==> config.mk <==
export PLATFORM = asap7
export DESIGN_NAME = instr_prefetch
export DESIGN_NICKNAME = d
export VERILOG_FILES = /design/src/rtl/instr_prefetch.sv
export SDC_FILE = /design/constraint.sdc
export NUM_CORES = 1
export LEC_CHECK = 0
export BUFFER_PORTS_ARGS = -buffer_cell BUFx2_ASAP7_75t_R
export CAP_MARGIN = 10
export CORE_ASPECT_RATIO = 0.9
export CORE_MARGIN = 1.2
export CORE_UTILIZATION = 44
export CORNER = TC
export CTS_CLUSTER_SIZE = 14
export DETAILED_ROUTE_END_ITERATION = 12
export SETUP_SLACK_MARGIN = 15.0
export SKIP_CTS_REPAIR_TIMING = 1
export SLEW_MARGIN = 10
export SYNTH_ARGS = -nofsm -noshare
export SYNTH_HDL_FRONTEND = slang
export SYNTH_SLANG_ARGS = --single-unit
==> constraint.sdc <==
# times in ps, capacitances in fF
create_clock -name clk -period 860 [get_ports clk]
set_input_delay 43 -clock clk [delete_from_list [all_inputs] [get_ports clk]]
set_output_delay 43 -clock clk [all_outputs]
set_load 2 [all_outputs]
==> src/rtl/instr_prefetch.sv <==
// instr_prefetch: fetches 32-bit words over req/ack into a DEPTH-entry {pc, instr} queue for decode
module instr_prefetch #(
  parameter int DEPTH = 4,
  parameter logic [63:0] RESET_PC = 64'h2000
) (
  input  logic        clk,
  input  logic        reset,
  input  logic        redirect,
  input  logic [63:0] redirect_pc,
  output logic        mem_req,
  output logic [63:0] mem_addr,
  input  logic        mem_ack,
  input  logic [31:0] mem_rdata,
  output logic        out_valid,
  output logic [31:0] out_instr,
  output logic [63:0] out_pc,
  input  logic        out_ready
);
  localparam int AW = $clog2(DEPTH);
  localparam int CW = AW + 1;
  localparam logic [CW-1:0] FULL = CW'(DEPTH);
  typedef enum logic [1:0] {IDLE, REQ, KILL} state_t;
  state_t state, state_n;
  logic [63:0] fetch_pc, fetch_pc_n, addr_n;
  logic [CW-1:0] count, count_n;
  logic [AW-1:0] rd_ptr, wr_ptr;
  logic [63:0] pc_q [DEPTH];
  logic [31:0] instr_q [DEPTH];
  logic push, pop;
  assign mem_req = (state == REQ) || (state == KILL);
  assign out_valid = count != '0;
  assign out_instr = out_valid ? instr_q[rd_ptr] : '0;
  assign out_pc = out_valid ? pc_q[rd_ptr] : '0;
  assign pop = out_valid & out_ready & ~redirect;
  assign push = (state == REQ) & mem_ack & ~redirect;
  assign count_n = redirect ? '0 : count + CW'(push) - CW'(pop);
  // mem_addr only moves when a new request is launched, so it is stable while mem_req is high
  always_comb begin
    state_n = state;
    fetch_pc_n = fetch_pc;
    addr_n = mem_addr;
    case (state)
      IDLE:
        if (redirect) fetch_pc_n = redirect_pc;
        else if (count < FULL) begin
          state_n = REQ;
          addr_n = fetch_pc;
        end
      REQ:
        if (redirect) begin
          fetch_pc_n = redirect_pc;
          state_n = mem_ack ? IDLE : KILL;
        end else if (mem_ack) begin
          fetch_pc_n = fetch_pc + 64'd4;
          addr_n = fetch_pc + 64'd4;
          state_n = (count_n < FULL) ? REQ : IDLE;
        end
      KILL: begin
        if (redirect) fetch_pc_n = redirect_pc;
        if (mem_ack) state_n = IDLE;
      end
      default: state_n = IDLE;
    endcase
  end
  always_ff @(posedge clk or posedge reset)
    if (reset) begin
      state <= IDLE;
      fetch_pc <= RESET_PC;
      mem_addr <= RESET_PC;
      count <= '0;
      rd_ptr <= '0;
      wr_ptr <= '0;
    end else begin
      state <= state_n;
      fetch_pc <= fetch_pc_n;
      mem_addr <= addr_n;
      count <= count_n;
      rd_ptr <= redirect ? '0 : rd_ptr + AW'(pop);
      wr_ptr <= redirect ? '0 : wr_ptr + AW'(push);
    end
  always_ff @(posedge clk)
    if (push) begin
      pc_q[wr_ptr] <= fetch_pc;
      instr_q[wr_ptr] <= mem_rdata;
    end
endmodule

==> out/qor.log, run 1 <==
INFO  run_status     result_of_the_run=finished with violations
INFO  run_status     violations=max-slew violations
INFO  die            fp.dieArea=1020um2
INFO  power_and_ir_drop power_density_relative_to_cell_area=8050nW/um2
INFO  yosys          synth_comb_area_leader=compound AO/OA/AOI/OAI gates
INFO  sta            slew-limit-headroom=-3.91%
INFO  global_route   wire_length_of_the_first_global_routing_pass=14100um
INFO  worst_hold_path worstHoldEndpoint=instr_q[3][12]
INFO  yosys          synth_compound_gate_area_share=26.8%
INFO  cells_and_area flow.area_growth_from_synthesis=11.7%
INFO  worst_hold_path timing.hold.worst.class=input port to register
INFO  worst_setup_path critical_path.max_fanout=44
INFO  route          drc_errors=0
INFO  worst_setup_path path_common_cell=OR4x1_ASAP7_75t_R
INFO  yosys          ys.warnings.count=1
INFO  cells_and_area fraction_of_final_layout_cells_with_drive_strength_greater_than_1=40.5%
INFO  route          avgRoutedWirePerCell=2.69um
INFO  clock_network  cts_tree=done
INFO  yosys          yosys_register_bits=521
INFO  cells_and_area num-fill-cells=4437
INFO  worst_setup_path worst-endpoint-arrival=680ps
INFO  yosys          syn-cell-area=384um2
INFO  worst_setup_path timing.critical_path.buf_inv=2
INFO  clock_network  count_of_clock_tree_sinks=521
INFO  sta            final_max_slew_viol_count=42
INFO  worst_setup_path worst-setup-path-type=register to register
INFO  route          drt-total-wl=9680um
INFO  worst_setup_path worst_ep_required_time=942ps
INFO  sta            setup_total_negative_slack=0ps
INFO  worst_hold_path hold_start=mem_rdata[12]
INFO  clock_network  clock_latency=98ps
INFO  yosys          ys_types=35
INFO  sta            timing_worst_slew_pin_value=333ps
INFO  worst_setup_path path_delay_family=simple AND/OR/NAND/NOR gates
INFO  die            design.portCount=263
INFO  worst_hold_path hold-path-cell-count=4
INFO  sta            finalSetupViolCount=0
INFO  yosys          synth-seq-area-share=42.6%
INFO  yosys          synthXorXnorAreaFrac=2.13%
INFO  cells_and_area mostFrequentLayoutCell=BUFx2_ASAP7_75t_R
INFO  clock_network  cts.root.buffer_cell=BUFx8_ASAP7_75t_R
INFO  sta            holdWs=4.59ps
INFO  power_and_ir_drop max_vdd_drop=0.00337V
INFO  sta            post-route-min-period=598ps
INFO  place          placement.cell_area=399um2
INFO  route          via_count_normalized_by_instance_count=7.76
INFO  yosys          synth_simple_gate_area_share=19.5%
INFO  place          place_hpwl=5790um
INFO  worst_setup_path critPathCaptureType=register
INFO  clock_network  clock_tree_buffer_depth=3
INFO  die            fp.coreArea=865um2
INFO  worst_setup_path crit-reg2reg-capture=fetch_pc[53]
INFO  sta            max_freq=1670MHz
INFO  worst_setup_path r2r_start=fetch_pc[9]
INFO  sta            finalHoldViolations=0
INFO  cells_and_area insertedDiodeCount=0
INFO  yosys          synthesis.instances=2944
INFO  cells_and_area nNetsFinal=3420
INFO  global_route   grt_start_max_net_pins=153
INFO  yosys          yosysTopAreaCell=DFFHQNx1_ASAP7_75t_R
INFO  yosys          syn_avg_cell_area=0.131um2
INFO  clock_network  numCtsBuffers=43
INFO  global_route   grt-ovfl-total=0
INFO  cells_and_area post-route-util=49.6%
INFO  worst_setup_path crit_path_top_delay_cell=DFFASRHQNx1_ASAP7_75t_R
INFO  worst_setup_path worstPathCellList=OR4x1 > OR5x1 > OR4x1 > BUFx3 > OR3x1 > OAI22x1 > BUFx2 > AOI22x1
INFO  place          gp_routability_congestion=0.555
INFO  die            floorplan.rows=103
INFO  worst_setup_path crit_path_max_incr_delay=99ps
INFO  global_route   via_count_of_the_first_global_routing_pass=24200
INFO  cells_and_area design_area=429um2
INFO  route          firstDrtPassIters=4
INFO  sta            grt_setup_unrepaired=false
INFO  worst_setup_path rr_worst_depth=8
INFO  worst_setup_path slack_of_the_worst_reg_to_reg_path=262ps
INFO  yosys          synth_adder_area_share=0.0531%
INFO  place          port_buffers=262
INFO  route          drt_iter0_markers=570
INFO  power_and_ir_drop leakagePower=0.378uW
INFO  cells_and_area mostFrequentLayoutCells=478 x BUFx2_ASAP7_75t_R, 384 x DFFHQNx1_ASAP7_75t_R, 343 x NAND2x1_ASAP7_75t_R, 277 x OA21x2_ASAP7_75t_R, 276 x INVx1_ASAP7_75t_R
INFO  die            floorplan.die.width=33.6um
INFO  die            chipHeight=30.4um
INFO  worst_setup_path startpoint_type=register
INFO  route          ant_nets=0
INFO  sta            skew=10.8ps
INFO  yosys          post_synth_main_area_contributors=DFFHQNx1_ASAP7_75t_R 29%, DFFASRHQNx1_ASAP7_75t_R 14%, NAND2x1_ASAP7_75t_R 7.8%
INFO  die            starting_density=44.4%
INFO  sta            fin_crit_sh=69.6%
INFO  clock_network  cts.htree.levels=2
INFO  global_route   grt_util_all_layers=10.9%
INFO  job            total_of_max_cap_violations=0
INFO  route          detailroute.via_count=28000
INFO  yosys          synthDominantCellAreaShare=29.1%
INFO  clock_network  clkTransAtPathRegs=13ps
-- layer usage --
layer  wire (um)  part of all wire, %  track usage, %
M4           931                  9.6            2.38
M3          4700                   49            22.2
M2          3780                   39            26.4
M5           259                  2.7            2.11
M6             0                    0               0
M7             0                    0               0
-- worst reg2reg max path: cells and delay by family (launching register included) --
family          cells  stage delay (ps)
compound gates      2               40
buf+inv             2               90
flops               1               99
simple gates        4              358
-- cell families after synthesis --
kind of cell               after synthesis
AOI/OAI and AO/OA                      958
and+or+nand+nor                        842
adders and majority gates                1
other                                    1
xor gates and xnor gates                51
buffers and inverters                  570
DFF                                    521
-- worst max-delay path by stage --
stage / end / slack [ps] / depth (start not counted) / start
3_3_place_gp: fetch_pc[60] / 305 / 7 / fetch_pc[9]
3_5_place_dp: fetch_pc[60] / 294 / 7 / fetch_pc[9]
5_1_grt: fetch_pc[53] / 251 / 8 / fetch_pc[9]
4_1_cts: fetch_pc[60] / 289 / 7 / fetch_pc[9]
6_report: fetch_pc[53] / 262 / 8 / fetch_pc[9]
2_1_floorplan: fetch_pc[13] / 294 / 1 / reset
-- layout make-up --
class                      count  area [um2]  area share (%)
timing repair buffer         485        37.3            8.68
inverter                     278        12.2            2.85
clock inverter                 1       0.321          0.0747
clock buffer                  70        15.5            3.62
tap                          258        7.52            1.75
multi-input combinational   1852         186            43.4
tie                          137        5.99            1.40
sequential                   521         164            38.2
-- sequential cells by signal, indices dropped and copies added, names as in the netlist --
signal	count
fetch_pc	64
state	2
mem_addr	64
pc_q	256
rd_ptr	2
count	3
instr_q	128
wr_ptr	2
-- cell usage after synthesis --
library cell / instances
DFFHQNx1_ASAP7_75t_R: 384
NAND2x1_ASAP7_75t_R: 343
INVx1_ASAP7_75t_R: 278
OA21x2_ASAP7_75t_R: 277
BUFx2_ASAP7_75t_R: 274
AND2x2_ASAP7_75t_R: 237
AO21x1_ASAP7_75t_R: 234
OA211x2_ASAP7_75t_R: 203
DFFASRHQNx1_ASAP7_75t_R: 137
AOI21x1_ASAP7_75t_R: 124
OR3x1_ASAP7_75t_R: 77
NOR2x1_ASAP7_75t_R: 73
OR4x1_ASAP7_75t_R: 52
OAI21x1_ASAP7_75t_R: 44
AOI22x1_ASAP7_75t_R: 42
XOR2x2_ASAP7_75t_R: 37
OAI22x1_ASAP7_75t_R: 25
OR2x2_ASAP7_75t_R: 25
AND3x1_ASAP7_75t_R: 15
XNOR2x2_ASAP7_75t_R: 13
BUFx3_ASAP7_75t_R: 12
OR5x1_ASAP7_75t_R: 11
AND4x1_ASAP7_75t_R: 6
BUFx4f_ASAP7_75t_R: 4
OA22x2_ASAP7_75t_R: 4
AO221x1_ASAP7_75t_R: 2
AO22x1_ASAP7_75t_R: 2
BUFx6f_ASAP7_75t_R: 2
AOI211x1_ASAP7_75t_R: 1
FAx1_ASAP7_75t_R: 1
NAND3x1_ASAP7_75t_R: 1
NOR3x1_ASAP7_75t_R: 1
OR3x2_ASAP7_75t_R: 1
TIEHIx1_ASAP7_75t_R: 1
XNOR2x1_ASAP7_75t_R: 1
-- metrics by stage --
stage,setup WS [ps],power [uW],cells
after global routing,251,3570,3602
after CTS,289,3440,3409
after floorplan,294,2530,3080
after global placement,305,2790,3338
after detailed placement,294,2810,3338
final,262,3450,3602
-- where the power goes --
group | leakage (uW) | total (uW) | switching [uW] | internal (uW)
clock | 0.0236 | 640 | 275 | 366
sequential | 0.110 | 1370 | 235 | 1140
combinational | 0.244 | 1440 | 710 | 733
Note: power is estimated with default switching activity, not from simulation.
==> run 2: changes to the inputs <==
Clock period 860 ps to 590 ps, I/O delays scaled along.
==> run 2 against run 1 <==
Net effect:
- register-to-register slack worse by 190 ps
- total power up 47%
- critical path depth decreased by 2
- die area unchanged
- sequential power rose by 44%
- cell area rose by 2.4%
- clock skew up 1.2 ps
- sequential share of layout area down 0.90 points
- the run still ends with max-slew violations unresolved
- sequential cell count unchanged
==> out/qor.log, run 2 (synthesis results as in run 1) <==
INFO  run_status     result_of_the_run=finished with violations [unchanged]
INFO  run_status     violations=max-slew violations [unchanged]
INFO  sta            max_freq=1910MHz
INFO  place          place_hpwl=5850um [was 5790 um]
INFO  route          drt-total-wl=9750um [was 9680 um]
INFO  worst_setup_path worst_ep_required_time=561ps [was 942 ps]
INFO  worst_setup_path r2r_start=fetch_pc[37] [was fetch_pc[9]]
INFO  clock_network  numCtsBuffers=43 [unchanged]
INFO  clock_network  clkTransAtPathRegs=14ps [was 13 ps]
INFO  worst_setup_path critPathCaptureType=primary output [was register]
INFO  worst_setup_path crit_path_start=rd_ptr[0] [was fetch_pc[9]]
INFO  die            fp.coreArea=865um2 [unchanged]
INFO  clock_network  clock_tree_buffer_depth=3 [unchanged]
INFO  route          avgRoutedWirePerCell=2.61um [was 2.69 um]
INFO  place          gp_routability_congestion=0.560 [was 0.555]
INFO  cells_and_area num-fill-cells=4428 [was 4437]
INFO  route          drc_errors=0 [unchanged]
INFO  cells_and_area insertedDiodeCount=0 [unchanged]
INFO  worst_setup_path critical_path.max_fanout=102 [was 44]
INFO  route          drt_iter0_markers=546 [was 570]
INFO  die            design.portCount=263 [unchanged]
INFO  sta            final_max_slew_viol_count=26 [was 42]
INFO  cells_and_area fraction_of_final_layout_cells_with_drive_strength_greater_than_1=42.7% [was 40.5%]
INFO  place          post-place-ws=95.0ps [was 294 ps]
INFO  worst_setup_path worst-setup-path-type=register to primary output [was register to register]
INFO  cells_and_area seqCellArea=164um2 [unchanged]
INFO  global_route   wire_length_of_the_first_global_routing_pass=14200um [was 14100 um]
INFO  cells_and_area mostFrequentLayoutCell=BUFx2_ASAP7_75t_R [unchanged]
INFO  die            floorplan.rows=103 [unchanged]
INFO  route          ant_nets=0 [unchanged]
INFO  clock_network  count_of_clock_tree_sinks=521 [unchanged]
INFO  global_route   via_count_of_the_first_global_routing_pass=24400 [was 24200]
INFO  cells_and_area multi_input_logic_area=186um2 [unchanged]
INFO  sta            post-route-min-period=524ps
INFO  global_route   grt_util_all_layers=10.9% [about the same]
INFO  die            floorplan.die.width=33.6um [unchanged]
INFO  power_and_ir_drop max_vdd_drop=0.00436V [was 0.00337 V]
INFO  worst_setup_path crit_path_top_delay_cell=DFFASRHQNx1_ASAP7_75t_R [unchanged]
INFO  clock_network  cts_tree=done [unchanged]
INFO  sta            fin_crit_sh=88.7%
INFO  cells_and_area nNetsFinal=3549 [was 3420]
INFO  clock_network  clock_latency=98ps [about the same]
INFO  worst_setup_path startpoint_type=register [unchanged]
INFO  die            fp.dieArea=1020um2 [unchanged]
INFO  worst_setup_path slack_of_the_worst_reg_to_reg_path=76ps [was 262 ps]
INFO  cells_and_area largest_register_ffs=256 [unchanged]
INFO  place          port_buffers=262 [unchanged]
INFO  worst_setup_path worstPathCellList=BUFx24 > BUFx24 > NAND2x1 > OA211x2 > OA21x2 > BUFx2 [was OR4x1 > OR5x1 > OR4x1 > BUFx3 > OR3x1 > OAI22x1 > BUFx2 > AOI22x1]
INFO  sta            slew-limit-headroom=-7.56% [was -3.91%]
INFO  clock_network  cts.htree.levels=2 [unchanged]
INFO  sta            grt_setup_unrepaired=false [unchanged]
INFO  worst_hold_path hold_start=redirect [was mem_rdata[12]]
INFO  cells_and_area flow.area_growth_from_synthesis=14.4% [was 11.7%]
INFO  power_and_ir_drop totalPowerFinal=5090uW [was 3450 uW]
INFO  global_route   grt-ovfl-total=0 [unchanged]
INFO  cells_and_area mostFrequentLayoutCells=587 x BUFx2_ASAP7_75t_R, 384 x DFFHQNx1_ASAP7_75t_R, 343 x NAND2x1_ASAP7_75t_R, 277 x OA21x2_ASAP7_75t_R, 276 x INVx1_ASAP7_75t_R [was 478 x BUFx2_ASAP7_75t_R, 384 x DFFHQNx1_ASAP7_75t_R, 343 x NAND2x1_ASAP7_75t_R, 277 x OA21x2_ASAP7_75t_R, 276 x INVx1_ASAP7_75t_R]
INFO  global_route   grt_start_max_net_pins=205 [was 153]
INFO  sta            skew=12.0ps [was 10.8 ps]
INFO  cells_and_area largestRegisters=pc_q x256, instr_q x128 [unchanged]
INFO  cells_and_area final-instance-count-excl-fill=3729 [was 3602]
INFO  cells_and_area largest-register=pc_q [unchanged]
INFO  power_and_ir_drop power_density_relative_to_cell_area=11600nW/um2 [was 8050 nW/um2]
INFO  power_and_ir_drop leakagePower=0.392uW [was 0.378 uW]
INFO  route          detailroute.via_count=28500 [was 28000]
INFO  worst_hold_path timing.hold.worst.class=input port to register [unchanged]
INFO  job            total_of_max_cap_violations=0 [unchanged]
INFO  clock_network  cts.root.buffer_cell=BUFx8_ASAP7_75t_R [unchanged]
INFO  sta            timing_worst_slew_pin_value=344ps [was 333 ps]
INFO  worst_setup_path worst-endpoint-arrival=494ps [was 680 ps]
INFO  route          firstDrtPassIters=4 [unchanged]
INFO  worst_setup_path crit_path_max_incr_delay=80ps [was 99 ps]
INFO  place          placedCellCount=3352 [was 3338]
INFO  die            chipHeight=30.4um [unchanged]
INFO  sta            finalHoldViolations=0 [unchanged]
INFO  route          via_count_normalized_by_instance_count=7.65 [was 7.76]
INFO  worst_setup_path path_common_cell=BUFx24_ASAP7_75t_R [was OR4x1_ASAP7_75t_R]
INFO  sta            finalSetupViolCount=0 [unchanged]
INFO  sta            timing.final.ws_setup=66.4ps [was 262 ps]
INFO  die            starting_density=44.4% [unchanged]
INFO  sta            setup_total_negative_slack=0ps [unchanged]
==> run 2: cell count changes in the layout (fill, tap and decap cells not counted), sizes merged <==
cell  change
BUF     +127
==> run 2: report_power, final <==
part	switching, uW	internal, uW	total (uW)
logic	1080	1120	2200
clock network	394	530	924
registers	315	1660	1970
==> run 2: area by class of cell <==
cell class                 count  share of cell area, %
tie                          137                   1.36
inverter                     278                   2.78
timing repair buffer         614                   10.9
tap                          258                   1.71
sequential                   521                   37.3
multi-input combinational   1852                   42.4
clock inverter                 1                 0.0730
clock buffer                  68                   3.50
==> run 2: through the flow <==
| step | instance area [um2] | util (%) | hold WS, ps |
|---|---|---|---|
| floorplan | 390 | - | 37.0 |
| global placement | 400 | 46.3 | 53.1 |
| detailed placement | 400 | 46.3 | 53.7 |
| CTS | 416 | 48.1 | -49.2 |
| global route | 440 | 50.8 | 0.382 |
| finish | 440 | 50.8 | 4.81 |
==> run 2: final timing paths <==
check | to | cells past startpoint
worst max-delay path | out_pc[17] | 6
min in group asynchronous | fetch_pc[25] | 5
worst min register to register | pc_q[2][42] | 1
worst min-delay path | state[1] | 4
max in group asynchronous | mem_addr[13] | 6
worst max register to register | fetch_pc[60] | 7
==> run 2: routing by layer <==
metal  GRT usage, %  routed length, um
M2             26.5               3860
M3             22.1               4730
M4             2.67                904
M5             2.07                248
M6                0                  0
M7                0                  0
==> run 2: worst max-delay path, delay by kind of cell (launching register included) <==
family,cells,cell delay [ps]
compound gates,2,55
buf+inv,3,133
flops,1,80
simple gates,1,34
==> run 3: changes to the inputs <==
Settings changed: MAX_ROUTING_LAYER set to M5.
==> run 3 against run 2 <==
Net effect:
- the run ends with negative hold slack unresolved
- via count down 0.88%
- setup slack gained 8.7 ps
- core utilization decreased by 0.20 points
- critical path depth increased by 2
- cell count decreased by 0.16%
- total power fell by 0.41%
- die area is the same
- combinational power decreased by 2%
- cell area decreased by 0.39%
- sequential power about the same
- first-iteration DRC count grew 39%
- maximum frequency rose by 1.7%
==> out/qor.log, run 3 (synthesis results as in run 1) <==
INFO  run_status     result_of_the_run=finished with violations [unchanged]
INFO  global_route   wire_length_of_the_first_global_routing_pass=14100um [was 14200 um]
INFO  worst_setup_path crit_path_max_incr_delay=95ps [was 80 ps]
INFO  worst_setup_path critical_path.max_fanout=39 [was 102]
INFO  route          drt-total-wl=9650um [was 9750 um]
INFO  sta            finalSetupViolCount=0 [unchanged]
INFO  sta            timing.final.ws_setup=75.1ps [was 66.4 ps]
INFO  sta            skew=11.0ps [was 12.0 ps]
INFO  sta            post-route-min-period=515ps [was 524 ps]
INFO  global_route   grt-ovfl-total=0 [unchanged]
INFO  worst_setup_path worst-setup-path-type=register to register [was register to primary output]
INFO  power_and_ir_drop max_vdd_drop=0.00456V [was 0.00436 V]
INFO  route          avgRoutedWirePerCell=2.59um [was 2.61 um]
INFO  cells_and_area largestRegisters=pc_q x256, instr_q x128 [unchanged]
INFO  sta            timing_worst_slew_pin_value=278ps [was 344 ps]
INFO  clock_network  clkTransAtPathRegs=15ps [was 14 ps]
INFO  die            design.portCount=263 [unchanged]
INFO  route          firstDrtPassIters=4 [unchanged]
INFO  clock_network  cts.htree.levels=2 [unchanged]
INFO  sta            final_max_slew_viol_count=0 [was 26]
INFO  worst_setup_path crit_path_top_delay_cell=DFFASRHQNx1_ASAP7_75t_R [unchanged]
INFO  global_route   via_count_of_the_first_global_routing_pass=24500 [was 24400]
INFO  power_and_ir_drop sequentialPowerShare=39.2% [was 38.7%]
INFO  sta            max_freq=1940MHz [was 1910 MHz]
INFO  route          via_count_normalized_by_instance_count=7.60 [was 7.65]
INFO  power_and_ir_drop switching_power=1790uW [about the same]
INFO  sta            finalHoldViolations=3 [was 0]
INFO  worst_setup_path rr_worst_depth=8 [was 7]
INFO  worst_setup_path slack_of_the_worst_reg_to_reg_path=75ps [was 76 ps]
INFO  route          drc_errors=0 [unchanged]
INFO  cells_and_area post-route-util=50.6% [was 50.8%]
INFO  die            fp.dieArea=1020um2 [unchanged]
INFO  worst_setup_path startpoint_type=register [unchanged]
INFO  clock_network  cts.root.buffer_cell=BUFx8_ASAP7_75t_R [unchanged]
INFO  clock_network  cts_tree=done [unchanged]
INFO  power_and_ir_drop cell_internal_pwr=3290uW [was 3300 uW]
INFO  worst_setup_path worst_ep_required_time=672ps [was 561 ps]
INFO  worst_setup_path worst-endpoint-arrival=597ps [was 494 ps]
INFO  global_route   grt_start_max_net_pins=131 [was 205]
INFO  cells_and_area nNetsFinal=3543 [was 3549]
INFO  clock_network  clock_latency=100ps [was 98 ps]
INFO  power_and_ir_drop pwr-share-clk=18.3% [was 18.1%]
INFO  cells_and_area largest_register_ffs=256 [unchanged]
INFO  power_and_ir_drop share_comb_of_total_power=42.5% [was 43.2%]
INFO  cells_and_area flow.area_growth_from_synthesis=13.9% [was 14.4%]
INFO  cells_and_area fraction_of_final_layout_cells_with_drive_strength_greater_than_1=42.6% [was 42.7%]
INFO  worst_setup_path path_common_cell=OR3x1_ASAP7_75t_R [was BUFx24_ASAP7_75t_R]
INFO  global_route   grt_use_m2=26.7% [was 26.5%]
INFO  place          post-place-ws=108ps [was 95.0 ps]
INFO  route          ant_nets=0 [unchanged]
INFO  global_route   routing_layer_with_the_top_usage_in_global_route=M2 [unchanged]
INFO  cells_and_area insertedDiodeCount=0 [unchanged]
INFO  place          gp_routability_congestion=0.617 [was 0.560]
INFO  worst_setup_path critPathCaptureType=register [was primary output]
INFO  route          detailroute.via_count=28300 [was 28500]
INFO  clock_network  numCtsBuffers=43 [unchanged]
INFO  place          place_hpwl=5910um [was 5850 um]
INFO  sta            grt_setup_unrepaired=false [unchanged]
INFO  sta            holdWs=-4.26ps [was 4.81 ps]
INFO  global_route   grt.m3_usage=21.4% [was 22.1%]
INFO  place          port_buffers=262 [unchanged]
INFO  place          placement.cell_area=400um2 [about the same]
INFO  global_route   m4_usage=2.52% [was 2.67%]
INFO  clock_network  count_of_clock_tree_sinks=521 [unchanged]
INFO  global_route   grt_util_all_layers=14.1% [was 10.9%]
INFO  cells_and_area mostFrequentLayoutCell=BUFx2_ASAP7_75t_R [unchanged]
INFO  cells_and_area mostFrequentLayoutCells=588 x BUFx2_ASAP7_75t_R, 384 x DFFHQNx1_ASAP7_75t_R, 343 x NAND2x1_ASAP7_75t_R, 277 x OA21x2_ASAP7_75t_R, 276 x INVx1_ASAP7_75t_R [was 587 x BUFx2_ASAP7_75t_R, 384 x DFFHQNx1_ASAP7_75t_R, 343 x NAND2x1_ASAP7_75t_R, 277 x OA21x2_ASAP7_75t_R, 276 x INVx1_ASAP7_75t_R]
INFO  die            floorplan.rows=103 [unchanged]
INFO  job            total_of_max_cap_violations=0 [unchanged]
INFO  sta            setup_total_negative_slack=0ps [unchanged]
INFO  worst_setup_path path_delay_family=simple AND/OR/NAND/NOR gates [was buffers and inverters]
INFO  die            fp.coreArea=865um2 [unchanged]
INFO  cells_and_area design_area=438um2 [was 440 um2]
INFO  clock_network  clock_tree_buffer_depth=3 [unchanged]
INFO  worst_hold_path timing.hold.worst.class=input port to asynchronous set/reset pin [was input port to register]
INFO  die            starting_density=44.4% [unchanged]
INFO  sta            fin_crit_sh=87.3% [was 88.7%]
INFO  power_and_ir_drop leakagePower=0.387uW [was 0.392 uW]
INFO  worst_setup_path r2r_start=fetch_pc[2] [was fetch_pc[37]]
INFO  run_status     violations=negative hold slack [was max-slew violations]
INFO  route          drt_iter0_markers=758 [was 546]
INFO  die            chipHeight=30.4um [unchanged]
INFO  worst_setup_path crit-reg2reg-capture=fetch_pc[60] [unchanged]
INFO  worst_setup_path timing.critical_path.buf_inv=2 [was 3]
INFO  sta            slew-limit-headroom=13.2% [was -7.56%]
INFO  worst_setup_path crit_path_start=fetch_pc[2] [was rd_ptr[0]]
INFO  power_and_ir_drop power_density_relative_to_cell_area=11600nW/um2 [about the same]
INFO  worst_setup_path worstPathCellList=OR3x1 > OR2x2 > OR4x1 > BUFx6f > OR3x1 > OAI22x1 > BUFx2 > AOI22x1 [was BUFx24 > BUFx24 > NAND2x1 > OA211x2 > OA21x2 > BUFx2]
INFO  cells_and_area largest-register=pc_q [unchanged]
INFO  power_and_ir_drop switching_share=35.2% [about the same]
INFO  die            floorplan.die.width=33.6um [unchanged]
-- run 3: cell count changes in the layout (fill, tap and decap cells not counted), sizes merged --
| cell | before | now |
|---|---|---|
| BUF | 682 | 676 |
-- run 3: area by class of cell --
| type | instances | area [um2] |
|---|---|---|
| clock buffers | 68 | 15.4 |
| clock inverters | 1 | 0.321 |
| fillers | 4470 | 427 |
| inverters | 278 | 12.2 |
| multi-input cells | 1852 | 186 |
| flip-flops and latches | 521 | 164 |
| well taps | 258 | 7.52 |
| tie cells | 137 | 5.99 |
| repair buffers | 608 | 46.1 |
-- run 3: worst max path at each step --
stage,to,slack [ps],cells after the start
2_1_floorplan,fetch_pc[13],37,1
3_3_place_gp,fetch_pc[60],114,6
3_5_place_dp,fetch_pc[60],108,6
4_1_cts,fetch_pc[60],101,6
5_1_grt,out_pc[13],65,5
6_report,fetch_pc[60],75,8
-- run 3: stage by stage --
stage,hold WS [ps],std cells,total power (uW)
6_report,-4.26,3723,5070
5_1_grt,-0.533,3723,5250
4_1_cts,-52.1,3420,5020
3_5_place_dp,53.7,3351,4110
3_3_place_gp,53.1,3351,4090
2_1_floorplan,37.0,3080,3690
-- run 3: metal layers --
layer | wire length [um] | up-vias
M7 | 0 | -
M6 | 0 | 0
M5 | 271 | 0
M4 | 915 | 253
M3 | 4620 | 1605
M2 | 3840 | 15800
M1 | - | 10600
-- run 3: power by group through the flow --
stage	Combinational, uW	Sequential (uW)	Clock [uW]
after detailed placement	2090	2020	0
after CTS	2100	1990	935
after global routing	2270	2010	969
after global placement	2080	2010	0
after floorplan	1840	1850	0
final	2160	1990	928
-- run 3: worst register-to-register path, stage delays in order, from the launching register on --
cell	delay, ps
DFFASRHQNx1_ASAP7_75t_R	95
OR3x1_ASAP7_75t_R	68
OR2x2_ASAP7_75t_R	60
OR4x1_ASAP7_75t_R	61
BUFx6f_ASAP7_75t_R	28
OR3x1_ASAP7_75t_R	116
OAI22x1_ASAP7_75t_R	35
BUFx2_ASAP7_75t_R	27
AOI22x1_ASAP7_75t_R	10
